File: src/rtl/sprite_pkg.sv
// Shared types and constants for the sprite compositor pixel path.
package sprite_pkg;

  typedef logic [11:0] pixel_t;

  localparam int unsigned ScreenW     = 640;
  localparam int unsigned ScreenH     = 480;
  localparam pixel_t      DefColorKey = 12'h028;

  function automatic int unsigned spr_addr_w(input int unsigned frames, input int unsigned w,
                                             input int unsigned h);
    return $clog2(frames * w * h);
  endfunction

endpackage

File: src/rtl/sprite_compositor_if.sv
// Pixel, sprite-control and ROM signals of the sprite compositor.
interface sprite_compositor_if
  import sprite_pkg::*;
#(
  parameter int unsigned NUM_SPR = 4,
  parameter int unsigned ADDR_W  = 15,
  parameter int unsigned FRAME_W = 3
);

  logic                       pix_valid;
  logic [9:0]                 pix_x;
  logic [8:0]                 pix_y;
  logic                       frame_start;
  logic [NUM_SPR-1:0]         spr_en;
  logic [NUM_SPR*10-1:0]      spr_x;
  logic [NUM_SPR*9-1:0]       spr_y;
  logic [NUM_SPR-1:0]         spr_hold;
  logic [NUM_SPR-1:0]         spr_restart;
  logic [NUM_SPR-1:0]         spr_hflip;
  logic [NUM_SPR*ADDR_W-1:0]  rom_addr;
  logic [NUM_SPR*12-1:0]      rom_data;
  pixel_t                     bg_data;
  pixel_t                     pix_out;
  logic                       out_valid;
  logic [NUM_SPR*FRAME_W-1:0] cur_frame;

  modport master (
    output pix_valid, pix_x, pix_y, frame_start, spr_en, spr_x, spr_y, spr_hold, spr_restart,
           spr_hflip, rom_data, bg_data,
    input  rom_addr, pix_out, out_valid, cur_frame
  );

  modport slave (
    input  pix_valid, pix_x, pix_y, frame_start, spr_en, spr_x, spr_y, spr_hold, spr_restart,
           spr_hflip, rom_data, bg_data,
    output rom_addr, pix_out, out_valid, cur_frame
  );

endinterface

File: src/rtl/sprite_anim_seq.sv
// Per-sprite animation frame counter: loop or play-once, restart, commit on frame start.
module sprite_anim_seq #(
  parameter int unsigned FRAMES = 8,
  parameter int unsigned FW     = $clog2(FRAMES)
) (
  input  logic          clk,
  input  logic          rst,
  input  logic          i_en,
  input  logic          i_hold,
  input  logic          i_restart,
  input  logic          i_commit,
  output logic [FW-1:0] o_frame
);

  logic [FW-1:0] r_frame;
  logic [FW-1:0] w_frame_nxt;

  // FRAMES is a power of two, so a plain increment wraps mod FRAMES.
  always_comb begin
    w_frame_nxt = r_frame;
    if (i_restart) begin
      w_frame_nxt = '0;
    end else if (i_commit && i_en) begin
      if (!i_hold || (r_frame != FW'(FRAMES - 1))) begin
        w_frame_nxt = r_frame + 1'b1;
      end
    end
  end

  always_ff @(posedge clk) begin
    if (rst) begin
      r_frame <= '0;
    end else begin
      r_frame <= w_frame_nxt;
    end
  end

  assign o_frame = r_frame;

endmodule

File: src/rtl/sprite_compositor.sv
// Multi-sprite hit test, frame-aware ROM addressing, colour keying and priority overlay.
// Optional horizontal mirroring is built only when SPRITE_HFLIP_EN is defined.
module sprite_compositor
  import sprite_pkg::*;
#(
  parameter int unsigned NUM_SPR   = 4,
  parameter int unsigned SPR_W     = 64,
  parameter int unsigned SPR_H     = 48,
  parameter int unsigned FRAMES    = 8,
  parameter int unsigned TICK_DIV  = 6_000_000,
  parameter pixel_t      COLOR_KEY = DefColorKey,
  parameter int unsigned ROM_LAT   = 1
) (
  input logic                clk,
  input logic                rst,
  sprite_compositor_if.slave bus
);

  localparam int unsigned ADDR_W = spr_addr_w(FRAMES, SPR_W, SPR_H);
  localparam int unsigned FW     = $clog2(FRAMES);
  localparam int unsigned DLY    = ROM_LAT + 1;
  localparam int unsigned PW     = (TICK_DIV > 1) ? $clog2(TICK_DIV) : 1;

  logic [PW-1:0]             r_presc;
  logic                      r_tick_pend;
  logic                      w_tick;
  logic                      w_commit;
  logic [NUM_SPR*FW-1:0]     w_cur_frame;
  logic [NUM_SPR-1:0]        w_hit;
  logic [NUM_SPR*ADDR_W-1:0] w_addr;
  logic [NUM_SPR*ADDR_W-1:0] r_rom_addr;
  logic [NUM_SPR-1:0]        r_hit_sr [DLY];
  logic [DLY-1:0]            r_vld_sr;
  pixel_t                    w_pix;
  pixel_t                    r_pix_out;
  logic                      r_out_valid;

  // A tick wrapping in the same cycle as frame_start is committed immediately.
  assign w_tick   = (r_presc == PW'(TICK_DIV - 1));
  assign w_commit = bus.frame_start & (r_tick_pend | w_tick);

  always_ff @(posedge clk) begin
    if (rst) begin
      r_presc     <= '0;
      r_tick_pend <= 1'b0;
    end else begin
      r_presc <= w_tick ? '0 : r_presc + 1'b1;
      if (bus.frame_start) begin
        r_tick_pend <= 1'b0;
      end else if (w_tick) begin
        r_tick_pend <= 1'b1;
      end
    end
  end

  for (genvar i = 0; i < NUM_SPR; i++) begin : g_spr
    logic [10:0] w_px;
    logic [9:0]  w_py;
    logic [9:0]  w_dx;
    logic [8:0]  w_dy;
    logic [9:0]  w_col;

    sprite_anim_seq #(
      .FRAMES (FRAMES),
      .FW     (FW)
    ) u_seq (
      .clk       (clk),
      .rst       (rst),
      .i_en      (bus.spr_en[i]),
      .i_hold    (bus.spr_hold[i]),
      .i_restart (bus.spr_restart[i]),
      .i_commit  (w_commit),
      .o_frame   (w_cur_frame[i*FW +: FW])
    );

    // Widened compares keep boxes hanging off the screen edge from wrapping to 0.
    assign w_px     = {1'b0, bus.spr_x[i*10 +: 10]};
    assign w_py     = {1'b0, bus.spr_y[i*9 +: 9]};
    assign w_hit[i] = bus.spr_en[i]
                      && ({1'b0, bus.pix_x} >= w_px) && ({1'b0, bus.pix_x} < w_px + 11'(SPR_W))
                      && ({1'b0, bus.pix_y} >= w_py) && ({1'b0, bus.pix_y} < w_py + 10'(SPR_H));
    assign w_dx     = bus.pix_x - bus.spr_x[i*10 +: 10];
    assign w_dy     = bus.pix_y - bus.spr_y[i*9 +: 9];
`ifdef SPRITE_HFLIP_EN
    assign w_col    = bus.spr_hflip[i] ? 10'(SPR_W - 1) - w_dx : w_dx;
`else
    assign w_col    = w_dx;
`endif
    assign w_addr[i*ADDR_W +: ADDR_W] = w_hit[i] ?
        ADDR_W'(w_cur_frame[i*FW +: FW]) * ADDR_W'(SPR_W * SPR_H)
        + ADDR_W'(w_dy) * ADDR_W'(SPR_W) + ADDR_W'(w_col) : '0;
  end

`ifndef SPRITE_HFLIP_EN
  logic w_unused_hflip;
  assign w_unused_hflip = ^bus.spr_hflip;
`endif

  always_ff @(posedge clk) begin
    if (rst) begin
      r_rom_addr <= '0;
      r_vld_sr   <= '0;
      for (int k = 0; k < DLY; k++) r_hit_sr[k] <= '0;
    end else begin
      r_rom_addr  <= w_addr;
      r_vld_sr[0] <= bus.pix_valid;
      r_hit_sr[0] <= w_hit;
      for (int k = 1; k < DLY; k++) begin
        r_vld_sr[k] <= r_vld_sr[k-1];
        r_hit_sr[k] <= r_hit_sr[k-1];
      end
    end
  end

  always_comb begin
    w_pix = bus.bg_data;
    for (int i = 0; i < NUM_SPR; i++) begin
      if (r_hit_sr[DLY-1][i] && (bus.rom_data[i*12 +: 12] != COLOR_KEY)) begin
        w_pix = bus.rom_data[i*12 +: 12];
      end
    end
  end

  always_ff @(posedge clk) begin
    if (rst) begin
      r_pix_out   <= '0;
      r_out_valid <= 1'b0;
    end else begin
      r_pix_out   <= w_pix;
      r_out_valid <= r_vld_sr[DLY-1];
    end
  end

  assign bus.rom_addr  = r_rom_addr;
  assign bus.pix_out   = r_pix_out;
  assign bus.out_valid = r_out_valid;
  assign bus.cur_frame = w_cur_frame;

endmodule

File: src/flat_wrapper.sv
// flat-port wrapper written by rule: the top's interface ports become plain ports
module sprite_compositor_flat import sprite_pkg::*;
#(
  parameter int unsigned NUM_SPR   = 4,
  parameter int unsigned SPR_W     = 64,
  parameter int unsigned SPR_H     = 48,
  parameter int unsigned FRAMES    = 8,
  parameter int unsigned TICK_DIV  = 6_000_000,
  parameter pixel_t      COLOR_KEY = DefColorKey,
  parameter int unsigned ROM_LAT   = 1
)
  (clk, rst, bus_pix_valid, bus_pix_x, bus_pix_y, bus_frame_start, bus_spr_en, bus_spr_x, bus_spr_y, bus_spr_hold, bus_spr_restart, bus_spr_hflip, bus_rom_data, bus_bg_data, bus_rom_addr, bus_pix_out, bus_out_valid, bus_cur_frame);
  sprite_compositor_if #(.NUM_SPR(NUM_SPR), .ADDR_W((15)), .FRAME_W((3))) bus_i ();
  input logic clk;
  input logic rst;
  input wire logic [$bits(bus_i.pix_valid)-1:0] bus_pix_valid;
  input wire logic [$bits(bus_i.pix_x)-1:0] bus_pix_x;
  input wire logic [$bits(bus_i.pix_y)-1:0] bus_pix_y;
  input wire logic [$bits(bus_i.frame_start)-1:0] bus_frame_start;
  input wire logic [$bits(bus_i.spr_en)-1:0] bus_spr_en;
  input wire logic [$bits(bus_i.spr_x)-1:0] bus_spr_x;
  input wire logic [$bits(bus_i.spr_y)-1:0] bus_spr_y;
  input wire logic [$bits(bus_i.spr_hold)-1:0] bus_spr_hold;
  input wire logic [$bits(bus_i.spr_restart)-1:0] bus_spr_restart;
  input wire logic [$bits(bus_i.spr_hflip)-1:0] bus_spr_hflip;
  input wire logic [$bits(bus_i.rom_data)-1:0] bus_rom_data;
  input wire logic [$bits(bus_i.bg_data)-1:0] bus_bg_data;
  output wire logic [$bits(bus_i.rom_addr)-1:0] bus_rom_addr;
  output wire logic [$bits(bus_i.pix_out)-1:0] bus_pix_out;
  output wire logic [$bits(bus_i.out_valid)-1:0] bus_out_valid;
  output wire logic [$bits(bus_i.cur_frame)-1:0] bus_cur_frame;
  assign bus_i.pix_valid = bus_pix_valid;
  assign bus_i.pix_x = bus_pix_x;
  assign bus_i.pix_y = bus_pix_y;
  assign bus_i.frame_start = bus_frame_start;
  assign bus_i.spr_en = bus_spr_en;
  assign bus_i.spr_x = bus_spr_x;
  assign bus_i.spr_y = bus_spr_y;
  assign bus_i.spr_hold = bus_spr_hold;
  assign bus_i.spr_restart = bus_spr_restart;
  assign bus_i.spr_hflip = bus_spr_hflip;
  assign bus_i.rom_data = bus_rom_data;
  assign bus_i.bg_data = bus_bg_data;
  assign bus_rom_addr = bus_i.rom_addr;
  assign bus_pix_out = bus_i.pix_out;
  assign bus_out_valid = bus_i.out_valid;
  assign bus_cur_frame = bus_i.cur_frame;
  sprite_compositor #(.NUM_SPR(NUM_SPR), .SPR_W(SPR_W), .SPR_H(SPR_H), .FRAMES(FRAMES), .TICK_DIV(TICK_DIV), .COLOR_KEY(COLOR_KEY), .ROM_LAT(ROM_LAT)) u_core (.clk(clk), .rst(rst), .bus(bus_i));
endmodule
File: config.mk
export PLATFORM = ihp-sg13g2
export DESIGN_NAME = sprite_compositor_flat
export DESIGN_NICKNAME = d
export VERILOG_FILES = /design/src/rtl/sprite_pkg.sv /design/src/rtl/sprite_compositor_if.sv /design/src/rtl/sprite_anim_seq.sv /design/src/rtl/sprite_compositor.sv /design/src/flat_wrapper.sv
export SDC_FILE = /design/constraint.sdc
export NUM_CORES = 1
export LEC_CHECK = 0
export BUFFER_PORTS_ARGS = -buffer_cell sg13g2_buf_2
export CAP_MARGIN = 20
export CELL_PAD_IN_SITES_DETAIL_PLACEMENT = 0
export CELL_PAD_IN_SITES_GLOBAL_PLACEMENT = 2
export CORE_UTILIZATION = 35
export CTS_BUF_LIST = sg13g2_buf_8
export DETAILED_ROUTE_END_ITERATION = 6
export PLACE_DENSITY_LB_ADDON = 0.08
export SYNTH_ARGS = -nofsm -noshare
export SYNTH_HDL_FRONTEND = slang
export SYNTH_SLANG_ARGS = --single-unit
File: constraint.sdc
create_clock -name clk -period 6 [get_ports clk]
set_input_delay 1.2 -clock clk [delete_from_list [all_inputs] [get_ports clk]]
set_output_delay 1.2 -clock clk [all_outputs]
set_load 0.02 [all_outputs]
==> impl_metrics.csv, run 1 <==
group,metric,value,unit
layout,diodes,0,
placement,dp_hpwl,45010,um
cts,htree_levels,5,
worst_setup_path,cp_data_required_time,6.18,ns
drt,drtPass1Iterations,4,
synth,synthFlopType,"dfrbpq_1",
drt,wl_metal2,29010,um
synth,syn_area,21580,um2
drt,vias_per_cell,5.819,
pwr,powerDensity,103.1,nW/um2
drt,drt_iter0_drc,607,
global_routing,grt_max_degree,17,
placement,post-place-ws,1.788,ns
timing,max_freq,0.2601,GHz
timing,worst_slack,2.155,ns
timing,drv_slew,0,
synth,synth_warnings,1,
placement,portBuffers,255,
synth,ys_types,40,
timing,worst_pin_slew,0.4922,ns
layout,syn2layout_area_growth,14.88,%
synth,ys_ff_latch,119,
drt,wl_per_cell,26.08,um
global_routing,grt_overflow_total,0,
worst_setup_path,critPathArrivalTime,4.02,ns
die,start_util,35.46,%
die,std_cell_rows,65,
timing,slew_headroom,80.37,%
drt,wirelength,53690,um
timing,fin_crit,3.845,ns
cts,holdBufCountCts,0,
cts,cts_made_buffers,49,
drt,wl_metal3,23870,um
timing,drv_fanout,1,
synth,netlist_instances,1750,
global_routing,grt_pass1_vias,12078,
drt,drc,0,
worst_setup_path,worstPathMaxFanout,8,
synth,postSynthAreaPerCell,12.33,um2
global_routing,antenna_found_initial,0,
worst_setup_path,critPathCaptureType,"flip-flop",
timing,tns,0,ns
die,die-width,283.3,um
cts,cts_setup_buffers,0,
cts,cts_resized,0,
die,taps,0,
layout,layout.nets,2227,
drt,dr_total_vias,11982,
cts,root_buffer,"buf_8",
run_status,outcome,"finished with violations",
die,ios,260,
die,core_region_area,60860,um2
worst_hold_path,hp-class,"reg -> reg",
layout,drive_gt1_share,16.22,%
drt,ant_nets,0,
job,cap_violations,0,
layout,fill_cells,4050,
cts,clk_pin_slew,0.03,ns
global_routing,grt_usage,8.731,%
timing,rsz0062_at_grt,"false",
placement,gp_congestion,0.5127,
pwr,vdd.ir_drop.worst,1.462,mV
die,die-area,80260,um2
cts,cts_tree,"done",
worst_setup_path,path_class,"in -> reg",
cts,clock_sinks,119,
layout,final-seq-area,5830,um2
pwr,p_leak,2334,nW
timing,hold_viol,0,
layout,multi_input_area,13600,um2
synth,synth_seq_area_share,27.01,%
worst_setup_path,startpoint_type,"input pin",
run_status,failed_checks,"fanout limit",
global_routing,grt_pass1_wl,81520,um
cts,clk_latency,0.32,ns
timing,post-route-period-util,64.08,%
die,fp.dieH,283.3,um
timing,setup_violations,0,
timing,fin_skew,0.007401,ns
drt,wl_metal4,809,um
cts,ctsLongestPathBuffers,3,
==> logic make-up (layout without fill, tap and decap cells) <==
family / count (synthesis) / count (layout) / synth area share [%]
and+or+nand+nor: 773 / 773 / 31.55
AOI/OAI and AO/OA: 385 / 385 / 17.92
buffers and inverters: 276 / 467 / 9.921
xor gates and xnor gates: 174 / 174 / 11.70
DFF: 119 / 119 / 27.01
muxes: 22 / 22 / 1.858
other: 1 / 119 / 0.03363
==> final timing paths <==
check / slack (ns) / start / to / cells after the start
worst max-delay path: 2.16 / bus_pix_x[0] / u_core.bus.rom_addr[37] / 17
worst min-delay path: 0.25 / u_core.r_hit_sr[0][3] / u_core.r_hit_sr[0][7] / 1
worst max register to register: 3.75 / u_core.r_presc[0] / u_core.r_presc[22] / 14
worst min register to register: 0.25 / u_core.r_hit_sr[0][3] / u_core.r_hit_sr[0][7] / 1
==> area by class of cell <==
type	instances	area share (%)
inverter	80	1.778
timing repair buffer	329	11.50
clock buffer	49	4.662
clock inverter	9	0.1976
sequential	119	23.51
multi-input combinational	1354	54.87
tie	119	3.484
==> sequential cells by signal, summed over array words and instances (netlist names) <==
register / count
u_core.bus.out_valid: 1
u_core.bus.rom_addr: 60
u_core.g_spr.u_seq.o_frame: 12
u_core.r_vld_sr: 2
u_core.r_hit_sr: 8
u_core.r_tick_pend: 1
u_core.bus.pix_out: 12
u_core.r_presc: 23
==> power breakdown <==
part	internal, mW	total, mW	switching [mW]
clock	0.600	0.901	0.298
sequential	1.09	1.09	0.00283
combinational	0.228	0.562	0.334
==> layer usage <==
| metal | track usage (%) | part of all wire [%] |
|---|---|---|
| Metal2 | 21.43 | 54 |
| Metal4 | 0 | 1.5 |
| Metal5 | 0 | 0 |
| Metal3 | 14.19 | 44 |
==> stage by stage <==
stage               hold WS, ns  total power, mW  util, %  cells  area [um2]
floorplan                0.2464            1.551        -   1868       22440
global placement         0.2486            1.660    38.76   2001       23590
detailed placement       0.2483            1.661    38.76   2001       23590
CTS                      0.2523            2.575    40.74   2059       24790
global route             0.2605            2.691    40.74   2059       24790
finish                   0.2497            2.555    40.74   2059       24790
==> Yosys cell counts (6+ instances only) <==
cell	n	area share (%)
nor4_1	33	1.7
nor2_1	194	6.5
a21oi_1	149	6.3
buf_1	140	4.7
nor2b_1	61	2.6
and4_1	6	0.40
nand4_1	25	1.3
a21o_1	24	1.4
nor2_2	6	0.30
o21ai_1	143	6.0
or2_1	22	0.92
nand3_1	63	2.6
xnor2_1	138	9.3
a22oi_1	24	1.2
or3_1	10	0.59
a221oi_1	40	2.7
mux2_1	21	1.8
nand2_1	134	4.5
inv_1	77	1.9
buf_4	15	1.0
nor3_1	67	2.8
nand3b_1	13	0.77
and2_1	51	2.1
dfrbpq_1	119	27
xor2_1	36	2.4
buf_2	36	1.5
nand2b_1	58	2.4
and3_1	10	0.59
==> critical path: stages <==
cell	delay, ns
buf_2	0.10
buf_1	0.16
nand3b_1	0.16
and2_1	0.10
a221oi_1	0.32
o21ai_1	0.22
and2_1	0.20
o21ai_1	0.11
a21o_1	0.12
nand3_1	0.11
a21oi_1	0.11
nor3_1	0.08
nor4_1	0.12
nand4_1	0.39
buf_1	0.22
buf_1	0.20
nor2_1	0.11
==> cell usage in the layout, fill, tap and decap left out, types with 6 or more instances in the layout <==
| cell | count |
|---|---|
| nor3_1 | 67 |
| a21o_1 | 24 |
| inv_1 | 86 |
| and3_1 | 10 |
| buf_8 | 49 |
| buf_2 | 255 |
| nand2_1 | 134 |
| nor2b_1 | 61 |
| mux2_1 | 21 |
| nand2b_1 | 58 |
| nor4_1 | 33 |
| nand3_1 | 63 |
| buf_1 | 74 |
| nor2_1 | 194 |
| a221oi_1 | 40 |
| a22oi_1 | 24 |
| or2_1 | 22 |
| tiehi | 119 |
| and2_1 | 51 |
| o21ai_1 | 143 |
| nor2_2 | 6 |
| a21oi_1 | 149 |
| xor2_1 | 36 |
| nand3b_1 | 13 |
| dfrbpq_1 | 119 |
| nand4_1 | 25 |
| xnor2_1 | 138 |
| or3_1 | 10 |
| and4_1 | 6 |
No activity file was read; power rests on OpenSTA's default activity.
==> run 2: changes to the inputs <==
--- a/config.mk
+++ b/config.mk
@@ -9,7 +9,7 @@
 export CAP_MARGIN = 20
 export CELL_PAD_IN_SITES_DETAIL_PLACEMENT = 0
 export CELL_PAD_IN_SITES_GLOBAL_PLACEMENT = 2
-export CORE_UTILIZATION = 35
+export CORE_UTILIZATION = 32
 export CTS_BUF_LIST = sg13g2_buf_8
 export DETAILED_ROUTE_END_ITERATION = 6
 export PLACE_DENSITY_LB_ADDON = 0.08
==> constraint.sdc (replaced) <==
create_clock -name clk -period 3.2 [get_ports clk]
set_input_delay 0.64 -clock clk [delete_from_list [all_inputs] [get_ports clk]]
set_output_delay 0.64 -clock clk [all_outputs]
set_load 0.02 [all_outputs]
==> run 2 against run 1 <==
Net effect: combinational power up 96%; setup slack worse by 1.8 ns; power up 89%; largest cell class unchanged; clock power up 88%; non-clock buffer count up 46; first-iteration DRC count down 2.1%; clock skew up 0.0017 ns; the run still ends with fanout limit unresolved; utilization down 3.0 points; die area up 8.2%; sequential share of layout area down 0.34 points; register-to-register slack worse by 2.8 ns; critical path type unchanged; highest routed layer unchanged.
==> impl_metrics.csv, run 2 (synthesis results as in run 1) <==
group,metric,value,unit
drt,ant_nets,0,
layout,syn2layout_area_growth,16.55,%
drt,wl_metal2,29660,um
cts,htree_levels,5,
timing,worst_pin_slew,0.3948,ns
cts,clk_latency,0.32,ns
drt,drtPass1Iterations,4,
die,core_region_area,66620,um2
pwr,powerDensity,192.3,nW/um2
timing,hold_viol,0,
layout,layout_commonest_cell,"buf_2",
die,die-area,86840,um2
die,die-width,294.7,um
die,ios,260,
cts,root_buffer,"buf_8",
worst_setup_path,startpoint,"bus_pix_x[0]",
layout,design_area,25150,um2
layout,diodes,0,
timing,fin_skew,0.009122,ns
global_routing,top_usage_layer,"Metal2",
drt,wl_metal4,909,um
timing,drv_slew,0,
layout,final_cell_mix,"buf_2, nor2_1, a21oi_1",
die,fp.dieH,294.7,um
placement,gp_congestion,0.4971,
global_routing,grt_usage,8.319,%
drt,dr_total_vias,12128,
worst_setup_path,cp_data_required_time,3.39,ns
drt,vias_per_cell,5.762,
global_routing,grt_pass1_wl,83400,um
timing,setup_violations,0,
timing,slew_headroom,84.25,%
worst_setup_path,r2r_start,"u_core.r_presc[0]",
global_routing,use_metal3,13.72,%
worst_setup_path,crit_chain,"buf_2, nand2b_2, a221oi_1, nor2_1, a221oi_1, o21ai_1, buf_1, a221oi_1, nand4_1, nor3_1, a221oi_1, nor3_1, nor3_1, nor3_1, xnor2_1, nor2_1",
die,taps,0,
worst_setup_path,cp_slowest_stage_delay,0.29,ns
timing,drv_fanout,1,
global_routing,grt_pass1_vias,12240,
worst_setup_path,cp_slowest_cell,"nand4_1",
pwr,vdd.ir_drop.worst,2.443,mV
timing,tns,0,ns
drt,wirelength,55630,um
global_routing,grt_overflow_total,0,
worst_hold_path,hp-class,"reg -> reg",
layout,largest_reg_flops,60,
drt,wl_per_cell,26.43,um
die,std_cell_rows,68,
timing,rsz0062_at_grt,"false",
layout,final_core_util,37.75,%
cts,cts_setup_buffers,0,
worst_hold_path,worstHoldStart,"u_core.r_hit_sr[0][3]",
die,start_util,32.39,%
worst_setup_path,worstPathMaxFanout,8,
drt,wl_metal3,25060,um
cts,cts_resized,0,
cts,holdBufCountCts,0,
timing,fin_crit,2.877,ns
global_routing,gr-usage-metal2,20.06,%
global_routing,antenna_found_initial,0,
worst_setup_path,path_class,"in -> reg",
run_status,outcome,"finished with violations",
cts,clock_sinks,119,
worst_setup_path,critPathCaptureType,"flip-flop",
layout,drive_gt1_share,16.29,%
worst_setup_path,startpoint_type,"input pin",
cts,ctsLongestPathBuffers,3,
worst_setup_path,critPathArrivalTime,3.07,ns
placement,dpl-instance-area,23950,um2
global_routing,grt_use_metal4,0.07389,%
layout,layout.nets,2273,
global_routing,grt_max_degree,17,
drt,drc,0,
run_status,failed_checks,"fanout limit",
cts,cts_tree,"done",
placement,portBuffers,255,
timing,max_freq,0.3476,GHz
pwr,report.power.total,4.837,mW
placement,dp_hpwl,46680,um
timing,post-route-period-util,89.90,%
timing,worst_hold_slack,0.2543,ns
pwr,p_leak,2678,nW
job,cap_violations,0,
drt,drt_iter0_drc,594,
cts,cts_made_buffers,49,
cts,clk_pin_slew,0.02,ns
[run 2: cell count changes in the layout (fill, tap and decap cells not counted)]
cell,previous run,this run
buf_2,255,262
buf_1,74,111
buf_4,0,2
[run 2: routing by layer]
metal / vias up / share of wire [%]
Metal5: - / 0
Metal4: 0 / 1.6
Metal3: 170 / 45
Metal2: 5424 / 53
Metal1: 6534 / -
[run 2: stage by stage]
step	worst slack (ns)	cells
after floorplan	0.5051	1868
after global placement	-0.004250	2047
after detailed placement	-0.006060	2047
after CTS	0.3569	2105
after global routing	0.07057	2105
final	0.3234	2105
[run 2: path summary, 6_finish.rpt]
check,depth (start not counted),slack (ns),to
setup / recovery,16,0.32,u_core.bus.rom_addr[28]
hold / removal,1,0.25,u_core.r_hit_sr[0][7]
setup reg to reg,14,0.95,u_core.r_presc[22]
hold reg to reg,1,0.25,u_core.r_hit_sr[0][7]
[run 2: area by class of cell]
type / count / area (um2)
clock buffers: 49 / 1156
fillers: 4496 / 41470
flip-flops and latches: 119 / 5830
clock inverters: 9 / 48.99
multi-input cells: 1354 / 13600
repair buffers: 375 / 3211
inverters: 80 / 440.9
tie cells: 119 / 863.7
[run 2: critical path: cells and delay by family]
| family | cells | cell delay, ns |
|---|---|---|
| and+or+nand+nor | 8 | 1.07 |
| xor gates and xnor gates | 1 | 0.12 |
| buffers and inverters | 2 | 0.26 |
| AOI/OAI and AO/OA | 5 | 0.98 |
[run 2: where the power goes]
part	switching [mW]	internal, mW
Clock	0.562	1.13
Combinational	0.648	0.451
Sequential	0.00568	2.04
